[src/rtl/tick_led_sequencer.sv]
// LED pattern sequencer stepped by rising edges of a slow, asynchronous square wave.
// Four patterns are available: rotate, bounce, binary count and bar fill/drain.
module tick_led_sequencer #(
   parameter int SYNC_STAGES = 2
) (
   input  logic       clk,
   input  logic       rst,
   input  logic       in_wave,
   input  logic [1:0] mode,
   input  logic       run,
   output logic [7:0] led,
   output logic       step_pulse,
   output logic       wrap
);

   typedef enum logic [2:0] {
      ROT    = 3'd0,
      SCAN_L = 3'd1,
      SCAN_R = 3'd2,
      COUNT  = 3'd3,
      FILL   = 3'd4,
      DRAIN  = 3'd5
   } state_t;

   logic [SYNC_STAGES-1:0] sync_q;
   logic [SYNC_STAGES-1:0] vld_q;
   logic                   prev_q;
   logic                   armed_q;
   logic                   syncLast;
   logic                   rise;
   logic                   apply;

   state_t     state_q, state_d;
   logic [1:0] mode_q, mode_d;
   logic [7:0] led_q, led_d;
   logic       step_q, step_d;
   logic       wrap_q, wrap_d;

   assign syncLast = sync_q[SYNC_STAGES-1];
   assign rise     = syncLast & ~prev_q & armed_q;
   assign apply    = rise & run;

   // Edges are only accepted once the synchronizer has carried a genuine low
   // sample, so a wave already high at reset release cannot fake a step.
   always_ff @(posedge clk or posedge rst) begin
      if (rst) begin
         sync_q  <= '0;
         vld_q   <= '0;
         prev_q  <= 1'b0;
         armed_q <= 1'b0;
      end else begin
         sync_q  <= {sync_q[SYNC_STAGES-2:0], in_wave};
         vld_q   <= {vld_q[SYNC_STAGES-2:0], 1'b1};
         prev_q  <= syncLast;
         armed_q <= armed_q | (vld_q[SYNC_STAGES-1] & ~syncLast);
      end
   end

   always_ff @(posedge clk or posedge rst) begin
      if (rst) begin
         state_q <= ROT;
         mode_q  <= 2'b00;
         led_q   <= 8'h01;
         step_q  <= 1'b0;
         wrap_q  <= 1'b0;
      end else begin
         state_q <= state_d;
         mode_q  <= mode_d;
         led_q   <= led_d;
         step_q  <= step_d;
         wrap_q  <= wrap_d;
      end
   end

   // A mode change only loads the new pattern's start value; shifting resumes
   // on the following step.
   always_comb begin
      state_d = state_q;
      mode_d  = mode_q;
      led_d   = led_q;
      step_d  = 1'b0;
      wrap_d  = 1'b0;
      if (apply) begin
         step_d = 1'b1;
         if (mode != mode_q) begin
            mode_d = mode;
            case (mode)
               2'b00:   begin state_d = ROT;    led_d = 8'h01; end
               2'b01:   begin state_d = SCAN_L; led_d = 8'h01; end
               2'b10:   begin state_d = COUNT;  led_d = 8'h00; end
               default: begin state_d = FILL;   led_d = 8'h00; end
            endcase
         end else begin
            case (state_q)
               ROT: begin
                  led_d  = {led_q[6:0], led_q[7]};
                  wrap_d = (led_q == 8'h80);
               end
               SCAN_L: begin
                  led_d = led_q << 1;
                  if (led_d == 8'h80) state_d = SCAN_R;
               end
               SCAN_R: begin
                  led_d = led_q >> 1;
                  if (led_d == 8'h01) begin
                     state_d = SCAN_L;
                     wrap_d  = 1'b1;
                  end
               end
               COUNT: begin
                  led_d  = led_q + 8'd1;
                  wrap_d = (led_q == 8'hFF);
               end
               FILL: begin
                  led_d = {led_q[6:0], 1'b1};
                  if (led_d == 8'hFF) state_d = DRAIN;
               end
               DRAIN: begin
                  led_d = led_q >> 1;
                  if (led_d == 8'h00) begin
                     state_d = FILL;
                     wrap_d  = 1'b1;
                  end
               end
               default: begin
                  state_d = ROT;
                  led_d   = 8'h01;
               end
            endcase
         end
      end
   end

   always_comb begin
      led        = led_q;
      step_pulse = step_q;
      wrap       = wrap_q;
   end

endmodule
[config.mk]
export PLATFORM = ihp-sg13g2
export DESIGN_NAME = tick_led_sequencer
export DESIGN_NICKNAME = d
export VERILOG_FILES = /design/src/rtl/tick_led_sequencer.sv
export SDC_FILE = /design/constraint.sdc
export NUM_CORES = 1
export LEC_CHECK = 0
export BUFFER_PORTS_ARGS = -buffer_cell sg13g2_buf_2
export CAP_MARGIN = 15
export CORE_MARGIN = 20
export CORE_UTILIZATION = 50
export DETAILED_ROUTE_END_ITERATION = 6
export PLACE_DENSITY = 0.74
export SETUP_SLACK_MARGIN = 0.5
export SLEW_MARGIN = 20
export SYNTH_ARGS = -nofsm -noshare
export SYNTH_HDL_FRONTEND = slang
export SYNTH_SLANG_ARGS = --single-unit
[constraint.sdc]
create_clock -name clk -period 1.27 [get_ports clk]
set_input_delay 0 -clock clk [delete_from_list [all_inputs] [get_ports clk]]
set_output_delay 0 -clock clk [all_outputs]
set_load 0.05 [all_outputs]
==> results.cfg, run 1 <==
[timing]
maxSlewViolCount = 0
setup_viol = 1
worst_pin_slew_ns = 0.242
skew_ns = 0.0143
grt_setup_unrepaired = true
hold_violations = 0
drv_fanout = 0
max_freq_mhz = 771
max_slew_margin_pct = 90.3
finalCritPeriodShare_pct = 102
setup_ws_ns = -0.0268
timing.final.crit_period_ns = 1.30

[clock_tree]
cts-root-buf = buf_2
clockBufferDepth = 2
insertion_delay_ns = 0.19
path_clk_slew_ns = 0.08
cts_tree = built
cts.sinks = 21
htreeDepth = 2
cts_buffers = 5

[worst_hold_path]
min_from = mode[1]
min_to = mode_q[1]
hold_depth = 3
hold_class = input pin to flip-flop

[die]
start_util_pct = 54.4
io_pins = 16
die_h_um = 110
die-area_um2 = 12000
rows = 17
nWellTaps = 0
die_w_um = 110
core_area_um2 = 4440

[synth]
syn_avg_cell_area_um2 = 14.3
synth-xor-area-share_pct = 1.80
ys_types = 26
ys_ff_latch = 21
syn-num-nets = 175
synth_compound_area_share_pct = 22.4
syn_area_um2 = 2420
synthMuxAreaShare_pct = 3.00
synth_comb_area_leader = simple AND/OR/NAND/NOR gates
yosys_warnings = 1
ys_seq_area_share_pct = 42.6
synthCells = 169
synth-simple-area-share_pct = 23.7

[run_status]
violations = negative setup slack
status = finished, violations left

[placement]
pre_cts_slack_ns = 0.0534
dp_hpwl_um = 3790
place_area_um2 = 2670
place.port_buffers = 15
gp_congestion = 0.468

[global_routing]
grt_usage_pct = 6.24
grt_max_degree = 9
grt_pass1_wl_um = 8630
grt_overflow = 0
grt_pass1_vias = 1421
antenna_found_initial = 0

[drt]
drt_wl_total_um = 5890
drtAntennaViolNets = 0
via_per_inst = 7.02
firstDrtPassIters = 4
drc = 0
drt_first_iter_violations = 213
wl_per_cell_um = 26.7
vias = 1552

[pwr]
leakage_nw = 107
p_int_w = 0.00156
vdd_drop_max_v = 0.00836
power_switching_w = 0.000845
netSwitchingFraction_pct = 35.2
p_comb_share_pct = 43.8
power.density_nw_per_um2 = 783
power_w = 0.00240
p_seq_share_pct = 45.9
pwr-share-clk_pct = 10.2

[worst_setup_path]
crit_fanout = 3
cp_data_arrival_time_ns = 1.38
crit_type = flip-flop to flip-flop
startpoint_type = flip-flop
rr_worst_depth = 7
r2r_setup_slack_ns = -0.03
required_ns = 1.35
r2r-start = led[4]
reg2reg_to = state_q[2]
setup.worst_path.end_class = flip-flop

[finish]
syn_to_final_growth_pct = 27.0
nFillCells = 210
finalInstanceArea_um2 = 3070
n_antenna_cell = 0
layout.nets = 226
final_common_cell = buf_2
final_cell_mix = buf_2 (28), o21ai_1 (27), buf_1 (21), dfrbpq_2 (12), inv_1 (11)
drive_gt1_share_pct = 33.5

[run]
maxCapViolCount = 0
[synth_stat cells (all sizes together)]
| library cell | number | area share (%) |
|---|---|---|
| a21oi | 12 | 4.5 |
| or2 | 3 | 1.2 |
| o21ai | 27 | 10 |
| a22oi | 6 | 2.7 |
| nand2 | 13 | 3.9 |
| nand3b | 2 | 1.1 |
| a21o | 4 | 2.1 |
| xnor2 | 3 | 1.8 |
| nand3 | 7 | 2.6 |
| nor3 | 2 | 0.75 |
| buf | 10 | 3.8 |
| dfrbpq | 21 | 43 |
| nand4 | 6 | 2.7 |
| a221oi | 5 | 3.0 |
| nand2b | 4 | 1.5 |
| nor2b | 5 | 1.9 |
| inv | 11 | 2.5 |
| nor2 | 16 | 4.8 |
| nor4 | 2 | 1.4 |
| tiehi | 1 | 0.30 |
| mux2 | 4 | 3.0 |
| and2 | 5 | 1.9 |
[worst max-delay path by stage]
stage	from	end	slack, ns	depth (start not counted)
finish	led[4]	state_q[2]	-0.03	7
global placement	led[4]	state_q[2]	0.11	6
global route	led[4]	state_q[2]	-0.09	6
floorplan	led[3]	state_q[2]	0.002	6
CTS	led[4]	state_q[2]	-0.02	6
detailed placement	led[4]	state_q[2]	0.05	6
[worst max-delay path: stages, from the launching register on]
cell      delay [ns]
dfrbpq_2        0.21
nor4_2          0.18
buf_2           0.13
buf_1           0.11
nand3_1         0.10
a22oi_1         0.14
a22oi_1         0.15
mux2_1          0.17
[cells by family after synthesis]
family                 after synthesis
multiplexers                         4
other                                1
AND/OR/NAND/NOR                     65
flip-flops                          21
AO/OA/AOI/OAI                       54
buffers and inverters               21
XOR/XNOR                             3
[flip-flops by register name, indices dropped and copies added (netlist names)]
name and cells:
vld_q 2, state_q 3, mode_q 2, step_pulse 1
wrap 1, led 8, armed_q 1, sync_q 2
prev_q 1
[metrics by stage]
stage | hold WS (ns) | util [%] | std cells | setup TNS, ns
6_report | 0.0351 | 69.1 | 221 | -0.0268
5_1_grt | 0.0346 | 69.1 | 221 | -0.182
4_1_cts | 0.0391 | 65.8 | 214 | -0.0185
3_5_place_dp | 0.0914 | 60.2 | 197 | 0
3_3_place_gp | 0.0908 | 60.2 | 197 | 0
2_1_floorplan | 0.0322 | - | 169 | 0
[per-layer routing]
layer	vias to the layer above	wire, µm	track usage (%)
Metal1	716	-	-
Metal3	137	2280	8.84
Metal2	697	2830	16.9
Metal4	2	752	0.318
Metal5	-	22	0
[power groups by stage]
stage | sequential (W) | clock (W) | combinational, W
final | 0.00110 | 0.000246 | 0.00105
after floorplan | 0.00112 | 0 | 0.000683
after global routing | 0.00111 | 0.000268 | 0.00113
after global placement | 0.00111 | 0 | 0.000758
after CTS | 0.00109 | 0.000240 | 0.000925
after detailed placement | 0.00112 | 0 | 0.000775
[area by class of cell]
class	count	area, µm²	share of cell area [%]
inverters	11	68.9	2.25
tie cells	1	7.26	0.237
clock inverters	3	16.3	0.532
flip-flops and latches	21	1050	34.2
multi-input cells	126	1310	42.8
clock buffers	5	45.4	1.48
repair buffers	54	566	18.5
[timing repair]
item | CTS | global route
hold endpoints to repair | 1 | 0
hold buffers | 1 | 0
resized for setup | 29 | 18
pin swaps | 7 | 5
setup endpoints to repair | 16 | 17
setup buffers | 8 | 7
Note: power is estimated with default switching activity, not from simulation.
==> run 2: changes to the inputs <==
==> constraint.sdc (replaced) <==
create_clock -name clk -period 1.27 [get_ports clk]
set_input_delay 0.254 -clock clk [delete_from_list [all_inputs] [get_ports clk]]
set_output_delay 0.254 -clock clk [all_outputs]
set_load 0.05 [all_outputs]
==> run 2 against run 1 <==
Against the previous run:
- the run still ends with negative setup slack unresolved
- critical path depth increased by 1
- sequential share of layout area decreased by 5.5 points
- power increased by 20%
- non-clock buffer count increased by 21
- via count increased by 12%
- hold slack improved by 0.10 ns
- final cell count increased by 9.5%
- combinational power increased by 46%
- highest routed layer unchanged
==> results.cfg, run 2 (synthesized netlist as in run 1, its figures left out) <==
[global_routing]
grt_max_degree = 9
grt_pass1_vias = 1336
grt_pass1_wl_um = 8770
grt_overflow = 0
antenna_found_initial = 0
grt_usage_pct = 6.46

[drt]
drtAntennaViolNets = 0
drt_wl_total_um = 7030
via_per_inst = 7.20
wl_per_cell_um = 29.1
drt_first_iter_violations = 230
drc = 0
firstDrtPassIters = 5
vias = 1743

[worst_setup_path]
critPathMaxStageDelay_ns = 0.21
crit_fanout = 4
required_ns = 1.35
r2r_setup_slack_ns = -0.02
cp_num_buf_inv = 3
crit_type = flip-flop to flip-flop
crit_top_cell = buf_1
slowest_stage = dfrbpq_2
cp_data_arrival_time_ns = 1.37
crit_family = simple AND/OR/NAND/NOR gates
path_cells = nor4_2, buf_2, nand3_1, a221oi_1, buf_1, buf_1, or2_2, o21ai_1
startpoint_type = flip-flop
setup.worst_path.end_class = flip-flop

[placement]
dp_hpwl_um = 3610
gp_congestion = 0.471
place.port_buffers = 15
pre_cts_slack_ns = 0.0908
place_area_um2 = 2690

[timing]
setup_viol = 2
timing.final.crit_period_ns = 1.29
maxSlewViolCount = 0
hold_violations = 0
worst_pin_slew_ns = 0.211
grt_setup_unrepaired = true
max_slew_margin_pct = 91.6
setup_ws_ns = -0.0197
skew_ns = 0.00939
finalCritPeriodShare_pct = 102
max_freq_mhz = 775
tns_ns = -0.0328
drv_fanout = 0

[die]
start_util_pct = 54.4
die_w_um = 110
die-area_um2 = 12000
rows = 17
nWellTaps = 0
die_h_um = 110
io_pins = 16
core_area_um2 = 4440

[clock_tree]
cts-root-buf = buf_2
cts.sinks = 21
path_clk_slew_ns = 0.07
htreeDepth = 2
insertion_delay_ns = 0.20
clockBufferDepth = 2
cts_tree = built
cts_buffers = 5
holdBufCountCts = 0

[pwr]
p_int_w = 0.00191
power.density_nw_per_um2 = 785
vdd_drop_max_v = 0.0109
p_comb_share_pct = 53.2
leakage_nw = 95.7
pwr-share-clk_pct = 8.4
netSwitchingFraction_pct = 33.4
p_seq_share_pct = 38.4
power_w = 0.00287
power_switching_w = 0.000958

[run_status]
violations = negative setup slack
status = finished, violations left

[finish]
layout.nets = 247
n_antenna_cell = 0
syn_to_final_growth_pct = 51.4
largest_reg_flops = 8
drive_gt1_share_pct = 37.2
finalInstanceArea_um2 = 3660
final_cell_mix = o21ai_1 (27), buf_1 (27), buf_2 (25), buf_8 (20), dfrbpq_2 (12)

[run]
maxCapViolCount = 0

[worst_hold_path]
hold_class = input pin to flip-flop
[run 2: final cells by class]
type	instances	area (µm²)
Sequential cell	21	1050
Fill cell	137	782
Multi-Input combinational cell	126	1310
Tie cell	1	7.26
Timing Repair Buffer	75	1150
Inverter	11	76.2
Clock inverter	3	16.3
Clock buffer	5	45.4
[run 2: timing repair]
| action | in CTS | in global routing |
|---|---|---|
| setup buffers | 20 | 16 |
| pin swaps | 6 | 19 |
| gates resized for setup | 63 | 33 |
| setup endpoints to repair | 24 | 24 |
[run 2: worst register-to-register path, delay by kind of cell, from the launching register on]
family          cells  stage delay, ns
buf+inv             3            0.35
flops               1            0.21
simple gates        3            0.38
compound gates      2            0.22
[run 2: worst paths after layout]
check | startpoint | cells past startpoint | endpoint
max | led[4] | 8 | state_q[0]
min | in_wave | 1 | sync_q[0]
max reg2reg | led[4] | 8 | state_q[0]
min reg2reg | sync_q[0] | 0 | sync_q[1]
max in group asynchronous | rst | 3 | led[7]
min in group asynchronous | rst | 2 | step_pulse
[run 2: power by group through the flow]
stage	clock (W)	sequential, W	combinational, W
after detailed placement	0	0.00110	0.000786
final	0.000240	0.00110	0.00153
after floorplan	0	0.00111	0.000652
after global placement	0	0.00110	0.000775
after global routing	0.000268	0.00110	0.00161
after CTS	0.000238	0.00108	0.00114
[run 2: metrics by stage]
step	cells	utilization (%)	hold WS, ns
floorplan	169	-	0.184
global placement	198	60.5	0.185
detailed placement	198	60.5	0.188
CTS	226	73.7	0.128
global route	242	82.4	0.112
finish	242	82.4	0.138
[run 2: metal layers]
metal,GRT usage [%],vias up,wire length (µm),part of all wire (%)
Metal1,-,753,-,-
Metal2,18.5,802,3390,48
Metal3,8.51,181,2590,37
Metal4,0.199,7,1020,14
Metal5,0,-,38,0.54
==> run 3: changes to the inputs <==
CORE_MARGIN = 18   (was 20)
==> run 3 against run 2 <==
Against the previous run:
- the flow still finishes with violations (negative setup slack)
- sequential share of layout area is 1.1 points lower
- setup slack worse by 0.045 ns
- sequential cell count stayed put
- critical endpoint is now state_q[2]
==> results.cfg, run 3 (synthesized netlist as in run 1, its figures left out) <==
[run_status]
status = finished, violations left
violations = negative setup slack

[worst_setup_path]
cp_data_arrival_time_ns = 1.44
slowest_stage = a221oi_1
cp_num_buf_inv = 0
setup.worst_path.end_class = flip-flop
required_ns = 1.37
rr_worst_depth = 5
crit_type = flip-flop to flip-flop
crit_family = simple AND/OR/NAND/NOR gates
cp.depth = 5
critPathMaxStageDelay_ns = 0.25
crit_fanout = 3
path_cells = nor4_2, nand4_1, a221oi_1, a22oi_1, mux2_1
startpoint_type = flip-flop

[timing]
setup_viol = 5
skew_ns = 0.0247
drv_fanout = 0
grt_setup_unrepaired = true
timing.final.crit_period_ns = 1.33
maxSlewViolCount = 0
setup_ws_ns = -0.0645
hold_violations = 0
finalCritPeriodShare_pct = 105
tns_ns = -0.230
worst_pin_slew_ns = 0.261
max_freq_mhz = 749
max_slew_margin_pct = 89.6

[drt]
wl_per_cell_um = 31.2
vias = 1767
drt_wl_total_um = 7650
via_per_inst = 7.21
drc = 0
firstDrtPassIters = 4
drt_first_iter_violations = 269
drtAntennaViolNets = 0

[finish]
layout.nets = 250
multi_input_area_um2 = 1300
fin_util_pct = 80.8
syn_to_final_growth_pct = 57.3
n_antenna_cell = 0
register_area_um2 = 1050
drive_gt1_share_pct = 34.7
nFillCells = 150
final_common_cell = buf_1
final_cell_mix = buf_1 (33), o21ai_1 (27), buf_2 (19), buf_8 (19), dfrbpq_2 (12)
largest_reg_flops = 8

[pwr]
p_int_w = 0.00182
leakage_nw = 107
power_switching_w = 0.000952
vdd_drop_max_v = 0.00678
netSwitchingFraction_pct = 34.3
power.density_nw_per_um2 = 729
pwr-share-clk_pct = 9.1
p_seq_share_pct = 39.6
p_comb_share_pct = 51.4

[worst_hold_path]
hold_class = input pin to flip-flop
hold_depth = 1

[die]
nWellTaps = 0
die-area_um2 = 11100
rows = 18
core_area_um2 = 4700
die_h_um = 106
die_w_um = 106
start_util_pct = 51.4
io_pins = 16

[global_routing]
grt_usage_pct = 8.04
grt_overflow = 0
grt_pass1_vias = 1498
grt_max_degree = 9
antenna_found_initial = 0
grt_pass1_wl_um = 9700

[placement]
place.port_buffers = 15
dp_hpwl_um = 3840
gp_congestion = 0.466

[clock_tree]
cts_buffers = 5
holdBufCountCts = 0
cts-root-buf = buf_2
cts.sinks = 21
insertion_delay_ns = 0.23
cts_tree = built
htreeDepth = 2
clockBufferDepth = 2
path_clk_slew_ns = 0.09

[run]
maxCapViolCount = 0
[run 3: path summary, 6_finish.rpt]
| path | startpoint | endpoint | slack (ns) |
|---|---|---|---|
| min | in_wave | sync_q[0] | 0.13 |
| min reg2reg | sync_q[0] | sync_q[1] | 0.19 |
| min in group asynchronous | rst | led[0] | 0.28 |
| max | led[2] | state_q[2] | -0.06 |
| max in group asynchronous | rst | state_q[0] | 0.63 |
| max reg2reg | led[2] | state_q[2] | -0.06 |
[run 3: metrics by stage]
step	hold slack (ns)	instances	area, µm²	total power [W]	setup WS [ns]
3_5_place_dp	0.190	199	2690	0.00189	0.0359
4_1_cts	0.135	232	3310	0.00241	0.0342
3_3_place_gp	0.184	199	2690	0.00186	0.0800
6_report	0.133	245	3800	0.00277	-0.0645
5_1_grt	0.110	245	3800	0.00290	-0.185
2_1_floorplan	0.184	169	2550	0.00176	0.00120
[run 3: power by group through the flow]
stage          sequential, W  clock, W  combinational, W
6_report             0.00110  0.000252           0.00142
5_1_grt              0.00110  0.000284           0.00151
4_1_cts              0.00108  0.000255           0.00107
3_5_place_dp         0.00110         0          0.000783
3_3_place_gp         0.00110         0          0.000760
2_1_floorplan        0.00111         0          0.000652
[run 3: area by class of cell]
cell class,count,area share (%)
repair buffers,78,34.1
inverters,11,2.15
multi-input cells,126,34.3
tie cells,1,0.191
clock buffers,5,1.19
clock inverters,3,0.430
flip-flops and latches,21,27.6
[run 3: repair_timing]
action                                  4_1_cts  5_1_grt
setup buffers                                25       13
endpoints found under the setup margin       24       25
cloned                                        0        0
gates resized for setup                      62       40
pin swaps                                    14       23
[run 3: metal layers]
layer / global-route usage, % / share of wire (%) / wire length (µm) / up-vias
Metal5: 0 / 1.1 / 88 / -
Metal4: 2.00 / 18 / 1390 / 15
Metal3: 10.8 / 38 / 2900 / 193
Metal2: 21.0 / 43 / 3280 / 795
Metal1: - / - / - / 764
